## src/rtl/pc_fetch_ctrl.sv

```systemverilog
// pc_fetch_ctrl
//   Owns the architectural PC and sequences instruction fetch from IM.
//   The held instruction retires on the decode handshake (instr_ready_i & ~stall_i).
//   On retire, npc_i is checked. A legal npc_i is loaded into the PC.
//   An illegal npc_i halts fetch and raises a sticky fault.
//
//   Build option: FETCH_TIMEOUT_EN
//     When defined, builds a WAIT-cycle counter.
//     After TIMEOUT_CYC WAIT cycles with no rvalid, the block faults with code 11.
//     When undefined, no counter is built and WAIT waits indefinitely.
//
// Ports
//   clk_i          clock, rising edge
//   reset_i        asynchronous active-high reset
//   pc_o           current PC (to next-PC logic)
//   npc_i          next PC for the held instruction
//   im_req_o       fetch request
//   im_addr_o      fetch address (= pc_o)
//   im_gnt_i       IM accepts the request this cycle
//   im_rvalid_i    im_rdata_i valid this cycle
//   im_rdata_i     fetched word
//   instr_o        held instruction
//   instr_valid_o  instr_o valid for decode
//   instr_ready_i  decode consumes instr_o
//   stall_i        hazard hold, blocks retire
//   retire_cnt_o   retired-instruction count (wraps)
//   fault_o        sticky fault, fetch halted
//   fault_code_o   01 misaligned npc, 10 npc out of range, 11 fetch timeout
//
// State | Meaning
// FETCH | request outstanding at pc, waiting for grant
// WAIT  | granted, waiting for read data
// HOLD  | instruction held for decode until retire
// HALT  | fault latched, fetch stopped until reset
module pc_fetch_ctrl #(
  parameter logic [31:0] RESET_PC    = 32'h0000_3000,
  parameter logic [31:0] PC_LO       = 32'h0000_3000,
  parameter logic [31:0] PC_HI       = 32'h0000_6FFC,
  parameter int unsigned TIMEOUT_CYC = 16
) (
  input  logic        clk_i,
  input  logic        reset_i,
  output logic [31:0] pc_o,
  input  logic [31:0] npc_i,
  output logic        im_req_o,
  output logic [31:0] im_addr_o,
  input  logic        im_gnt_i,
  input  logic        im_rvalid_i,
  input  logic [31:0] im_rdata_i,
  output logic [31:0] instr_o,
  output logic        instr_valid_o,
  input  logic        instr_ready_i,
  input  logic        stall_i,
  output logic [31:0] retire_cnt_o,
  output logic        fault_o,
  output logic [1:0]  fault_code_o
);

  typedef enum logic [1:0] {
    S_FETCH = 2'd0,
    S_WAIT  = 2'd1,
    S_HOLD  = 2'd2,
    S_HALT  = 2'd3
  } state_t;

  state_t      state_q, state_d;
  // Keeps the request low until the first edge after reset release.
  logic        run_q;
  logic [31:0] pc_q, pc_d;
  logic [31:0] instr_q, instr_d;
  logic [31:0] retire_cnt_q, retire_cnt_d;
  logic        fault_q, fault_d;
  logic [1:0]  fault_code_q, fault_code_d;

  logic        retire;
  logic        npc_misaligned;
  logic        npc_out_of_range;

  assign retire           = instr_ready_i & ~stall_i;
  assign npc_misaligned   = (npc_i[1:0] != 2'b00);
  assign npc_out_of_range = (npc_i < PC_LO) || (npc_i > PC_HI);

`ifdef FETCH_TIMEOUT_EN
  localparam int CNT_W = $clog2(TIMEOUT_CYC + 1);
  logic [CNT_W-1:0] wait_cnt_q, wait_cnt_d;
  logic             wait_expired;

  // Counter holds the number of WAIT cycles already completed.
  // The cycle that completes number TIMEOUT_CYC is the last chance for rvalid.
  assign wait_expired = (wait_cnt_q == CNT_W'(TIMEOUT_CYC - 1));

  always_ff @(posedge clk_i or posedge reset_i) begin
    if (reset_i) wait_cnt_q <= '0;
    else         wait_cnt_q <= wait_cnt_d;
  end
`else
  logic unused_timeout_cyc;
  assign unused_timeout_cyc = (TIMEOUT_CYC != 0);
`endif

  // State register
  always_ff @(posedge clk_i or posedge reset_i) begin
    if (reset_i) begin
      state_q <= S_FETCH;
      run_q   <= 1'b0;
    end else begin
      state_q <= state_d;
      run_q   <= 1'b1;
    end
  end

  always_ff @(posedge clk_i or posedge reset_i) begin
    if (reset_i) begin
      pc_q         <= RESET_PC;
      instr_q      <= '0;
      retire_cnt_q <= '0;
      fault_q      <= 1'b0;
      fault_code_q <= 2'b00;
    end else begin
      pc_q         <= pc_d;
      instr_q      <= instr_d;
      retire_cnt_q <= retire_cnt_d;
      fault_q      <= fault_d;
      fault_code_q <= fault_code_d;
    end
  end

  // Next-state and datapath update
  always_comb begin
    state_d      = state_q;
    pc_d         = pc_q;
    instr_d      = instr_q;
    retire_cnt_d = retire_cnt_q;
    fault_d      = fault_q;
    fault_code_d = fault_code_q;
`ifdef FETCH_TIMEOUT_EN
    wait_cnt_d   = wait_cnt_q;
`endif
    case (state_q)
      S_FETCH: begin
        // rvalid without a grant belongs to a request from before reset
        if (run_q && im_gnt_i) begin
          if (im_rvalid_i) begin
            instr_d = im_rdata_i;
            state_d = S_HOLD;
          end else begin
            state_d = S_WAIT;
`ifdef FETCH_TIMEOUT_EN
            wait_cnt_d = '0;
`endif
          end
        end
      end
      S_WAIT: begin
`ifdef FETCH_TIMEOUT_EN
        wait_cnt_d = wait_cnt_q + CNT_W'(1);
`endif
        if (im_rvalid_i) begin
          instr_d = im_rdata_i;
          state_d = S_HOLD;
        end
`ifdef FETCH_TIMEOUT_EN
        else if (wait_expired) begin
          fault_d      = 1'b1;
          fault_code_d = 2'b11;
          state_d      = S_HALT;
        end
`endif
      end
      S_HOLD: begin
        if (retire) begin
          retire_cnt_d = retire_cnt_q + 32'd1;
          if (npc_misaligned) begin
            fault_d      = 1'b1;
            fault_code_d = 2'b01;
            state_d      = S_HALT;
          end else if (npc_out_of_range) begin
            fault_d      = 1'b1;
            fault_code_d = 2'b10;
            state_d      = S_HALT;
          end else begin
            pc_d    = npc_i;
            state_d = S_FETCH;
          end
        end
      end
      S_HALT: begin
        state_d = S_HALT;
      end
      default: begin
        state_d = S_HALT;
      end
    endcase
  end

  // Outputs
  always_comb begin
    im_req_o      = 1'b0;
    instr_valid_o = 1'b0;
    case (state_q)
      S_FETCH: im_req_o      = run_q;
      S_HOLD:  instr_valid_o = 1'b1;
      default: ;
    endcase
  end

  assign pc_o         = pc_q;
  assign im_addr_o    = pc_q;
  assign instr_o      = instr_q;
  assign retire_cnt_o = retire_cnt_q;
  assign fault_o      = fault_q;
  assign fault_code_o = fault_code_q;

endmodule

```

## config.mk

```make
export PLATFORM = ihp-sg13g2
export DESIGN_NAME = pc_fetch_ctrl
export DESIGN_NICKNAME = d
export VERILOG_FILES = /design/src/rtl/pc_fetch_ctrl.sv
export SDC_FILE = /design/constraint.sdc
export NUM_CORES = 1
export LEC_CHECK = 0
export CORE_AREA = 30 30 149 152
export CTS_BUF_LIST = sg13g2_buf_8
export CTS_CLUSTER_DIAMETER = 150
export CTS_CLUSTER_SIZE = 7
export DETAILED_ROUTE_END_ITERATION = 7
export DIE_AREA = 0 0 179 182
export DONT_BUFFER_PORTS = 1
export PLACE_DENSITY = 0.77
export SKIP_LAST_GASP = 1
export SYNTH_ARGS = -nofsm -noshare
export SYNTH_HDL_FRONTEND = slang
export SYNTH_SLANG_ARGS = --single-unit
```

## constraint.sdc

```tcl
create_clock -name clk_i -period 2.3 [get_ports clk_i]
set_input_delay 0.345 -clock clk_i [delete_from_list [all_inputs] [get_ports clk_i]]
set_output_delay 0.345 -clock clk_i [all_outputs]
set_load 0.01 [all_outputs]
```

=== Word-level counts from Yosys, hierarchy flattened ===
Cells that the tools add are included.

* Output and inout port bits: 133
* Word-level logic and storage cells: 47
* Input port bits: 70
* Flip-flop bits (word level): 102

* Eq/ne operators: 6
* Add/subtract/negate cells: 1
* $lt $le $gt $ge: 2
* Reduce and logical (&&, ||, !) cells: 11
* Bitwise gates (word level): 4
* Muxes and demuxes: 16

{| class="wikitable"
|+ Operators by type and width
! operator !! number
|-
| 32-bit 2-to-1 mux || 2
|-
| 32-bit case mux with 2 select lines || 1
|-
| 32-bit by 1-bit adder with 32-bit output (second input constant) || 1
|-
| 32-bit by 15-bit greater-than comparator with 1-bit output (second input constant) || 1
|-
| 32-bit by 14-bit less-than comparator with 1-bit output (second input constant) || 1
|-
| 2-bit 2-to-1 mux || 8
|-
| 2-bit case mux with 4 select lines || 1
|-
| 2-bit inequality test (second input constant) || 3
|-
| 3-bit AND reduction || 2
|-
| 2-bit nonzero test || 3
|-
| 2-bit == test (second input constant) || 2
|-
| 1-bit 2-to-1 mux || 4
|-
| 2-bit AND reduction || 2
|-
| 4-bit AND reduction || 1
|-
| 1-bit NOT || 3
|-
| 2-bit by 1-bit == test with 1-bit output (second input constant) || 1
|-
| 2-bit zero test || 1
|-
| 1-bit bitwise AND || 1
|-
| 1-bit logical AND || 1
|-
| 1-bit logical OR || 1
|}

=== Depth between registers and ports, before layout ===
Gate-level depths: netlist of the first run.

* Depth after elaboration: 6
* Gate-level depth with buffers: 7
* Mapped depth without buffers: 5

=== Least setup slack after synthesis of the first run ===
OpenSTA, ideal clock, no wires.

* Kind: input port to flip-flop
* Start: input port npc_i[22]
* End: register pc_q[10] (netlist: im_addr_o[10])
* Buffers on the path: 2
* Data required time: 2.178 ns
* Arrival: 1.201 ns
* Stages on the path: 7
* Path slack: 0.977 ns
* Path through: nor4_1 nand3_1 nor3_2 and2_1 buf_2 buf_4 mux2_1

* Longest elaborated chain between the ends: 4

{| class="wikitable"
|+ RTL lines
! what !! RTL line !! RTL
|-
| from (decl) || 44 || <nowiki>input logic [31:0] npc_i,</nowiki>
|-
| 32-bit by 14-bit less-than comparator with 1-bit output / 32-bit by 15-bit greater-than comparator with 1-bit output (equally long branches) || 81 || <nowiki>assign npc_out_of_range = (npc_i < PC_LO) || (npc_i > PC_HI);</nowiki>
|-
| 1-bit logical OR * || 81 ||
|-
| 1-bit NOT (no source line) * || n/a ||
|-
| 4-bit AND reduction (no source line) * || n/a ||
|-
| to (signal assigned) || 120 || <nowiki>pc_q <= pc_d;</nowiki>
|-
| to (decl) || 69 || <nowiki>logic [31:0] pc_q, pc_d;</nowiki>
|}

Every way passes the cells marked *; elsewhere a longest branch is shown, timed or not.
A chain may end at the register's enable or synchronous reset.

=== Final worst setup path of the first run ===
* Start: register retire_cnt_q[1] (netlist: retire_cnt_o[1])
* End: register retire_cnt_q[30] (netlist: retire_cnt_o[30])

* Longest elaborated chain between the ends: 1

{| class="wikitable"
|+ RTL lines
! what !! RTL line !! RTL
|-
| from (decl) || 71 || <nowiki>logic [31:0] retire_cnt_q, retire_cnt_d;</nowiki>
|-
| from (signal assigned) || 122 || <nowiki>retire_cnt_q <= retire_cnt_d;</nowiki>
|-
| 32-bit by 1-bit adder with 32-bit output || 172 || <nowiki>retire_cnt_d = retire_cnt_q + 32'd1;</nowiki>
|}

Every way passes these cells.

==> results by group, run 1 <==
Critical path
  – Flop-to-flop setup slack: 0.84 ns
  – Worst Path Required: 2.41 ns
  – Worst r2r src: retire_cnt_o[1]
  – Critical path class: reg2reg
  – CP Launch Type: register
  – CP max FO: 8
  – Cells on worst reg2reg path: 5
  – Crit. End Element: register
  – RR Endpoint: retire_cnt_o[30]
  – Worst EP arrival: 1.57 ns

Clocking
  – CTS tree: built
  – Bufs on Longest Clock Path: 2
  – Clock Latency Late Sink: 0.23 ns
  – Clk slew on worst S/H paths: 0.03 ns
  – CTS sink cnt: 102
  – TritonCTS Buffers: 17
  – Root buf cell: buf_8
  – H-tree Lvls: 4
  – Hold-fix buffers, CTS: 0
  – Setup Fix Bufs, Post-CTS: 0
  – Post-CTS sizing: 0

Logic synthesis
  – Synth top area cells: dfrbpq_1 (65%), mux2_1 (11%), xnor2_1 (4.2%), buf_1 (3.5%), nor2b_1 (2.5%)
  – Ys flop type: dfrbpq_1
  – Synth top area share: 65.42%
  – Mapped Nets: 400
  – Mapped cell area: 0.007639 mm²
  – Register area share after synthesis: roughly 65%
  – FF+latch count, synth: 102
  – Most common library cells after synthesis: dfrbpq_1 (102), mux2_1 (47), buf_1 (37)
  – Library cells used by synthesis: 28
  – Cells after Synth: 330
  – Syn avg cell area: 23.15 µm²
  – Leading area contributor after synthesis: dfrbpq_1
  – YS warnings: 1
  – Most frequent cell after synthesis: dfrbpq_1

Routing
  – Via count: 2303
  – DRT Wirelength: 15700 µm
  – Initial DRC count: 97
  – ANT nets after route: 0
  – Drt pass-1 iters: 4
  – Routed len/inst: 45.89 µm
  – Via/cell ratio: 6.734
  – Remaining DRCs: 0

Power and ir drop
  – Clock power frac: ~28%
  – Reg power frac: between 70% and 80%
  – Leakage: 444.4 nW
  – Int Power: just under 0.003 W
  – Gate power share: 1.4%
  – NetSw: 0.0004800 W
  – Net Sw Frac: between 10% and 20%
  – Max VDD drop: around 3.1 mV
  – Pwr/cell area: approximately 440 mW/mm²

STA
  – TNS Setup: 0 ns
  – Max-fanout violation count: 1
  – Fin crit period: between 1 and 1.5 ns
  – Slew Limit Headroom: 82.55%
  – Worst hold slack: 0.2400 ns
  – Final worst-path cycle share: 63.47%
  – RSZ-0062 raised after global routing: false
  – Highest clock rate: 685.0 MHz
  – Post-route clock skew: 0.01040 ns
  – Worst Tran Pin Value: 0.4376 ns
  – Slack of the critical path: between 0.8 and 0.9 ns
  – Final setup viols: 0
  – Final hold viol count: 0
  – Max-slew violations: 0

Hold path
  – Min-delay src: npc_i[9]
  – Hold Path Class: in2reg
  – Worst hold path depth: 1
  – Hold Path Sink: im_addr_o[9]

Finish
  – Share of cells above drive strength 1: 7.018%
  – Fill cells: 716
  – Post-Layout Cell Count: 342
  – Total Nets Final: 404
  – Number of diodes: 0
  – Fin area: 0.007947 mm²
  – Synthesis-to-finish area growth: 4.038%

Die
  – Die H: 182 µm
  – # rows: 32
  – Initial Util: 53.26%
  – Tap cells: 0
  – Die area: 0.03258 mm²
  – Die X-Extent: 179 µm
  – I/O pins: 203
  – Core area: 0.01434 mm²

Outcome
  – Outcome: finished with violations
  – Failing checks: max-fanout violations

Global routing
  – Tot GR Track Use: 6.418%
  – Largest net degree at the start of global routing: 17
  – Total grt overflow: 0
  – Vias in the first global route: 2502
  – Antenna violations before repair: 0
  – First-pass GRT wire length: between 20000 and 25000 µm

Flow run
  – Max-Cap Viols: 0

Place
  – Port-buffer cells: 0
  – Post-DP Area: approximately 0.0075 mm²
  – DP HPWL: approximately 13000 µm
  – Pre-CTS WS: 0.7228 ns
  – Placed Cells: 315
  – Gpl congestion: 0.6316
through the flow:
| step | total power [W] | utilization [%] |
|---|---|---|
| floorplan | 0.002490 | - |
| global placement | 0.002512 | 52.24 |
| detailed placement | 0.002514 | 52.24 |
| CTS | 0.003490 | 55.42 |
| global route | 0.003559 | 55.42 |
| finish | 0.003463 | 55.42 |
registers in the layout (all words and copies together) (netlist names):
register,count
fault_code_o,2
fault_o,1
im_addr_o,32
instr_o,32
retire_cnt_o,32
run_q,1
state_q,2
cell families after synthesis:
family | share of synthesized area [%]
compound gates | 0.4983
xor+xnor | 6.271
buf+inv | 5.226
flops | 65.42
mux | 11.16
other cells | 0.09501
simple gates | 11.33
metal layers:
layer   vias up  wire, µm  track usage, %
Metal5        -         0               0
Metal2     1119      8368           15.48
Metal3        8      7310           10.63
Metal4        0        16         0.01348
Metal1     1176         -               -
worst max path at each step:
stage                     from                to  cells after the start
2_1_floorplan          reset_i   fault_code_o[0]                      1
3_3_place_gp         npc_i[22]     im_addr_o[21]                      7
3_5_place_dp         npc_i[27]      im_addr_o[0]                      7
4_1_cts        retire_cnt_o[1]  retire_cnt_o[30]                      5
5_1_grt        retire_cnt_o[1]  retire_cnt_o[30]                      5
6_report       retire_cnt_o[1]  retire_cnt_o[30]                      5
layout make-up:
| class | count | area [µm²] | share of cell area [%] |
|---|---|---|---|
| Clock inverter | 10 | 54.43 | 0.6849 |
| Tie cell | 1 | 7.258 | 0.09132 |
| Clock buffer | 17 | 401.0 | 5.046 |
| Sequential cell | 102 | 4997 | 62.88 |
| Inverter | 11 | 61.69 | 0.7763 |
| Multi-Input combinational cell | 175 | 2235 | 28.13 |
| Timing Repair Buffer | 26 | 190.5 | 2.397 |
cells in the final DEF, fill, tap and decap left out, types with 2 or more instances in the layout:
cell type	n
a21oi_1	3
and2_1	4
and3_1	2
and4_1	5
buf_1	25
buf_8	17
dfrbpq_1	102
inv_1	20
mux2_1	47
nand2_1	13
nand2b_1	4
nand3_1	12
nand4_1	5
nor2_1	9
nor2b_1	21
nor2b_2	2
nor3_1	2
nor4_1	6
or2_1	3
xnor2_1	22
xor2_1	11
power by group through the flow:
stage,clock network [W],logic [W],registers (W)
floorplan,0,0.0000331,0.00246
global placement,0,0.0000466,0.00247
CTS,0.00100,0.0000484,0.00244
detailed placement,0,0.0000483,0.00247
finish,0.000976,0.0000474,0.00244
global route,0.00106,0.0000540,0.00244
worst max-delay path, cell delays in order, from the launching register on:
cell	delay, ns
dfrbpq_1	0.28
and4_1	0.23
and4_1	0.26
and4_1	0.30
nand4_1	0.16
xnor2_1	0.12
Power figures use the tool's default switching activity.
==> inputs of run 2 (changes only) <==
- ABC_AREA: default -> 1
- CORE_AREA: 30 30 149 152 -> 30 30 150 153
- DIE_AREA: 0 0 179 182 -> 0 0 180 183
- clock period: 2.3 -> 1.3 ns (I/O delays scaled with it)
==> run 2 against run 1 <==
  * The flow finishes with violations (max-fanout violations, negative setup slack)
  * Synthesized cell count grew 9.4%
  * Non-clock buffer count grew 60
  * Clock skew shrank 0.0064 ns
  * Sequential cell count is the same
  * Combinational power grew to 18 times the previous value
  * First-iteration DRC count grew 16%
==> results by group, run 2 <==
Finish
  – FF/Latch Area: 0.005024 mm²
  – Synthesis-to-finish area growth: 12.66%
  – Most frequent cells in the layout: dfrbpq_1 (87), buf_1 (69), mux2_1 (43)
  – Share of cells above drive strength 1: 20.09%
  – Fill cells: roughly 700
  – Number of diodes: 0
  – Area of the multi-input gates: 0.002366 mm²
  – Total Nets Final: 495
  – Most common cell after layout, fill and taps aside: dfrbpq_1

Flow run
  – Max-Cap Viols: 0

Logic synthesis
  – Syn avg cell area: between 20 and 25 µm²
  – Most common library cells after synthesis: dfrbpq_1 (102), mux2_1 (43), buf_1 (40)
  – Synth top area cells: dfrbpq_1 (65%), mux2_1 (10%), buf_1 (3.8%), xnor2_1 (2.8%), nor2b_1 (2.5%)
  – Mapped cell area: 0.007740 mm²
  – FF+latch count, synth: 102
  – Most frequent cell after synthesis: dfrbpq_1
  – Leading area contributor after synthesis: dfrbpq_1
  – Mapped Nets: 431
  – Cells after Synth: 361
  – Ys flop type: dfrbpq_1
  – Register area share after synthesis: 64.56%
  – YS warnings: 1
  – Library cells used by synthesis: 27
  – Synth top area share: approximately 65%

STA
  – RSZ-0062 raised after global routing: true
  – Highest clock rate: around 720 MHz
  – Worst Tran Pin Value: around 0.31 ns
  – Slack of the critical path: -0.09033 ns
  – Max-slew violations: 0
  – Post-route clock skew: 0.003998 ns
  – Final setup viols: 9
  – Max-fanout violation count: 1
  – Worst hold slack: 0.04205 ns
  – Slew Limit Headroom: 87.57%
  – Final hold viol count: 0
  – Final worst-path cycle share: 106.9%
  – Fin crit period: 1.390 ns

Outcome
  – Failing checks: max-fanout violations, negative setup slack
  – Outcome: finished with violations

Clocking
  – H-tree Lvls: 4
  – Hold-fix buffers, CTS: 0
  – CTS sink cnt: 102
  – Clk slew on worst S/H paths: 0.04 ns
  – Bufs on Longest Clock Path: 2
  – Clock Latency Late Sink: 0.23 ns
  – CTS tree: built
  – TritonCTS Buffers: 17
  – Root buf cell: buf_8

Routing
  – Remaining DRCs: 0
  – Wire length on Metal2: 9141 µm
  – Metal3 WL: 7627 µm
  – ANT nets after route: 0
  – DRT Wirelength: 16820 µm
  – Initial DRC count: 113
  – Drt pass-1 iters: 4
  – Routed len/inst: 38.39 µm
  – Via/cell ratio: 6.082
  – Via count: 2664
  – Metal4 routed WL: 48 µm

Critical path
  – Worst path cell trace: nand2_2 > nor3_2 > nand4_1 > nor3_2 > nand4_1 > nor3_2 > buf_2 > nand3_1 > nand2_1 > nand2_1
  – CP max FO: 4
  – Critical-path top delay cell: nand4_1
  – Cells on worst reg2reg path: 10
  – Crit. End Element: register
  – Most frequent CP cell: nor3_2
  – CP Launch Type: register
  – Critical path class: reg2reg
  – CP peak stage delay: roughly 0.20 ns
  – Worst EP arrival: about 1.5 ns
  – Worst Path Required: roughly 1.4 ns

Global routing
  – Total grt overflow: 0
  – Vias in the first global route: 2897
  – Antenna violations before repair: 0
  – Largest net degree at the start of global routing: 17
  – Tot GR Track Use: 6.792%
  – First-pass GRT wire length: roughly 24000 µm

Power and ir drop
  – Leakage: 413.1 nW
  – Pwr/cell area: 938.9 mW/mm²
  – Max VDD drop: 15.74 mV
  – Final Total Pwr: 0.008187 W

Place
  – Port-buffer cells: 0
  – DP HPWL: 13640 µm
  – Gpl congestion: 0.5757
  – Pre-CTS WS: -0.07294 ns

Die
  – Initial Util: 53.54%
  – I/O pins: 203
  – Tap cells: 0
  – Die X-Extent: around 180 µm
  – # rows: 32
  – Die area: 0.03294 mm²
  – Die H: between 150 and 200 µm
  – Core area: 0.01446 mm²

Hold path
  – Hold Path Class: in2reg
  – Worst hold path depth: 1
-- run 2: changes by cell type after synthesis, moves of 6 or more --
cell,before,now
nand2_1,13,23
inv_1,11,21
xnor2_1,22,15
nor2_1,9,19
nand2_2,0,6
nand3_1,12,6
-- run 2: final timing paths --
kind | start | to | slack [ns]
hold reg to reg | im_addr_o[12] | im_addr_o[12] | 0.31
hold / removal | npc_i[12] | im_addr_o[12] | 0.04
min in group asynchronous | reset_i | instr_o[7] | 0.32
setup / recovery | retire_cnt_o[5] | retire_cnt_o[30] | -0.09
max in group asynchronous | reset_i | instr_o[28] | 0.66
setup reg to reg | retire_cnt_o[5] | retire_cnt_o[30] | -0.09
-- run 2: worst max-delay path: cells and delay by family (launching register included) --
kind          cells  cell delay [ns]
buf+inv           1             0.12
flops             1             0.19
simple gates      9             0.95
-- run 2: per-stage QoR --
step	instance area, µm²	TNS [ns]	cells	utilization [%]
after floorplan	7777	-0.3451	361	-
after global placement	8002	-0.2829	385	55.35
after detailed placement	8002	-0.5519	385	55.35
after CTS	8615	-0.3339	430	59.59
after global routing	8720	-1.817	438	60.32
final	8720	-0.4139	438	60.32
-- run 2: per-layer routing --
metal   vias up  GRT usage [%]  share of wire (%)
Metal5        -              0                  0
Metal4        0              0               0.29
Metal3        6          11.18                 45
Metal2     1286          16.62                 54
Metal1     1372              -                  -
-- run 2: logic make-up (layout without fill, tap and decap cells) --
family | after synthesis | in the layout | synth area share (%)
compound gates | 14 | 14 | 1.688
buf+inv | 66 | 143 | 5.720
flops | 102 | 102 | 64.56
simple gates | 110 | 110 | 13.17
other cells | 1 | 1 | 0.09376
xor+xnor | 25 | 25 | 4.688
mux | 43 | 43 | 10.08
-- run 2: what timing repair did --
item | CTS | global route
setup endpoints to repair | 8 | 41
pin swaps | 5 | 8
gates resized for setup | 7 | 14
setup buffers | 14 | 11
-- run 2: layout make-up --
type / instances / share of cell area, %
sequential: 102 / 57.62
multi-input combinational: 192 / 27.13
timing repair buffer: 86 / 7.907
clock buffer: 17 / 4.598
inverter: 25 / 1.727
clock inverter: 15 / 0.9363
tie: 1 / 0.08323
-- run 2: report_power, final --
part           internal, W  total, W  switching [W]
Clock             0.000989   0.00178       0.000789
Sequential         0.00510   0.00554       0.000441
Combinational     0.000484  0.000873       0.000388
==> inputs of run 3 (changes only) <==
- CELL_PAD_IN_SITES_DETAIL_PLACEMENT: default -> 2
- CELL_PAD_IN_SITES_GLOBAL_PLACEMENT: default -> 2
- CORE_AREA: 30 30 150 153 -> 30 30 176 179
- DIE_AREA: 0 0 180 183 -> 0 0 206 209
- PLACE_DENSITY: 0.77 -> default
- PLACE_DENSITY_LB_ADDON: default -> 0.1
- clock period: 1.3 -> 1.24 ns (I/O delays scaled with it)
==> run 3 against run 2 <==
  * The run still ends with max-fanout violations, negative setup slack unresolved
  * Setup slack got worse by 0.037 ns
  * Total power rose by 5.4%
  * Via count rose by 1.3%
  * Sequential power rose by 4.7%
  * Critical path depth did not move
  * Non-clock buffer count rose by 11
  * Clock power rose by 5%
  * Utilization fell by 19 points
  * Routed wire length rose by 8.5%
  * Critical path type unchanged
  * Register-to-register slack got worse by 0.04 ns
  * Maximum frequency rose by 1.7%
  * Global-route usage fell by 1.2 points
==> results by group, run 3 (same netlist as run 2, synthesis figures left out) <==
Critical path
  – CP max FO: 2
  – Cells on worst reg2reg path: 10
  – Top delay family on crit path: simple AND/OR/NAND/NOR gates
  – Critical-path top delay cell: dfrbpq_2
  – Worst EP arrival: between 1 and 1.5 ns
  – CP Launch Type: register
  – Flop-to-flop setup slack: -0.13 ns
  – CP peak stage delay: 0.19 ns
  – Critical path class: reg2reg
  – Worst r2r src: retire_cnt_o[2]
  – Worst Path Required: around 1.4 ns
  – Worst path cell trace: nand2_2 > nor2_2 > nor2b_2 > nand4_1 > nor3_2 > buf_1 > nand2_2 > nor4_2 > buf_1 > xor2_1
  – Crit. End Element: register
  – RR Endpoint: retire_cnt_o[23]
  – Buf/Inv on CP: 2

Die
  – I/O pins: 203
  – Core area: about 0.021 mm²
  – Die X-Extent: 206 µm
  – # rows: 39
  – Die area: 0.04305 mm²
  – Die H: ~210 µm
  – Initial Util: between 30% and 40%
  – Tap cells: 0

Power and ir drop
  – Final Total Pwr: 0.008630 W
  – Max VDD drop: 16.73 mV
  – Leakage: 824.8 nW
  – Pwr/cell area: between 900 and 1000 mW/mm²

STA
  – Post-route clock skew: 0.005280 ns
  – Worst Tran Pin Value: 0.2749 ns
  – Final hold viol count: 0
  – Fin crit period: 1.368 ns
  – Final worst-path cycle share: 110.3%
  – Slack of the critical path: -0.1275 ns
  – Highest clock rate: roughly 730 MHz
  – Final setup viols: 11
  – Slew Limit Headroom: 89.04%
  – Max-fanout violation count: 1
  – RSZ-0062 raised after global routing: true
  – Max-slew violations: 0

Hold path
  – Hold Path Class: in2reg
  – Min-delay src: npc_i[13]
  – Hold Path Sink: im_addr_o[13]
  – Worst hold path depth: 1

Global routing
  – Largest net degree at the start of global routing: 17
  – First-pass GRT wire length: 26110 µm
  – Antenna violations before repair: 0
  – Total grt overflow: 0
  – Tot GR Track Use: roughly 5.6%
  – Vias in the first global route: 3168

Finish
  – Share of cells above drive strength 1: between 20% and 30%
  – Synthesis-to-finish area growth: 14.42%
  – Total Nets Final: 506
  – Fin area: 0.008856 mm²
  – Number of diodes: 0
  – Most common cell after layout, fill and taps aside: dfrbpq_1
  – Most frequent cells in the layout: dfrbpq_1 (87), buf_1 (76), mux2_1 (43)
  – Fill cells: roughly 1.4k

Clocking
  – Clk slew on worst S/H paths: ~0.030 ns
  – TritonCTS Buffers: 17
  – H-tree Lvls: 4
  – Root buf cell: buf_8
  – Clock Latency Late Sink: 0.23 ns
  – CTS tree: built
  – CTS sink cnt: slightly above 100
  – Bufs on Longest Clock Path: 2

Outcome
  – Outcome: finished with violations
  – Failing checks: max-fanout violations, negative setup slack

Routing
  – DRT Wirelength: 18250 µm
  – ANT nets after route: 0
  – Routed len/inst: 40.64 µm
  – Drt pass-1 iters: 4
  – Initial DRC count: 65
  – Via/cell ratio: 6.011
  – Remaining DRCs: 0
  – Via count: 2699

Flow run
  – Max-Cap Viols: 0

Place
  – Post-DP Area: 0.008083 mm²
  – DP HPWL: ~15000 µm
  – Port-buffer cells: 0
  – Gpl congestion: 0.5526
## run 3: changes by cell type in the layout (fill, tap and decap cells not counted), sizes merged
cell,previous run,this run
buf,103,114
## run 3: per-stage QoR
step / worst slack (ns) / util, % / hold WS [ns] / TNS [ns] / instances
global route: -0.3261 / 41.30 / 0.007169 / -3.747 / 449
global placement: -0.1226 / 37.70 / 0.2661 / -3.503 / 396
floorplan: -0.1271 / - / 0.2581 / -0.8619 / 361
CTS: -0.1571 / 40.53 / 0.01339 / -1.182 / 439
detailed placement: -0.1706 / 37.70 / 0.2717 / -3.540 / 396
finish: -0.1275 / 41.30 / 0.02960 / -0.8982 / 449
## run 3: what timing repair did
item / CTS / global route
pin swaps: 1 / 5
hold buffers: 0 / 0
gates resized for setup: 13 / 20
setup buffers: 11 / 13
endpoints found under the setup margin: 40 / 69
## run 3: where the power goes
group | internal, W | switching [W] | total (W)
Clock | 0.00104 | 0.000834 | 0.00187
Sequential | 0.00534 | 0.000452 | 0.00580
Combinational | 0.000534 | 0.000429 | 0.000963
Total | 0.00691 | 0.00172 | 0.00863
## run 3: worst register-to-register path: stages (launching register included)
cell and delay [ns]:
dfrbpq_2 0.19, nand2_2 0.05, nor2_2 0.07, nor2b_2 0.12
nand4_1 0.14, nor3_2 0.12, buf_1 0.12, nand2_2 0.07
nor4_2 0.18, buf_1 0.11, xor2_1 0.09
## run 3: how the worst max path moves through the flow
stage                                start               end  slack [ns]  cells after the start
after floorplan            retire_cnt_o[0]  retire_cnt_o[28]       -0.13                      9
after global placement    retire_cnt_o[13]  retire_cnt_o[30]       -0.12                     12
after detailed placement   retire_cnt_o[0]  retire_cnt_o[30]       -0.17                     11
after CTS                  retire_cnt_o[2]  retire_cnt_o[28]       -0.16                     10
after global routing       retire_cnt_o[2]  retire_cnt_o[30]       -0.33                     11
final                      retire_cnt_o[2]  retire_cnt_o[23]       -0.13                     10
## run 3: layout make-up
type                       instances  area (µm²)  area share, %
timing repair buffer              97       831.0          9.383
clock inverter                    15       81.65         0.9219
sequential                       102        5024          56.73
clock buffer                      17       401.0          4.528
tie                                1       7.258        0.08195
inverter                          25       152.4          1.721
multi-input combinational        192        2359          26.63
## run 3: per-layer routing
layer / GRT usage, % / wire [µm] / vias to the layer above
Metal3: 9.445 / 8458 / 7
Metal2: 13.37 / 9767 / 1295
Metal5: 0 / 0 / -
Metal4: 0.04003 / 21 / 0
Metal1: - / - / 1397
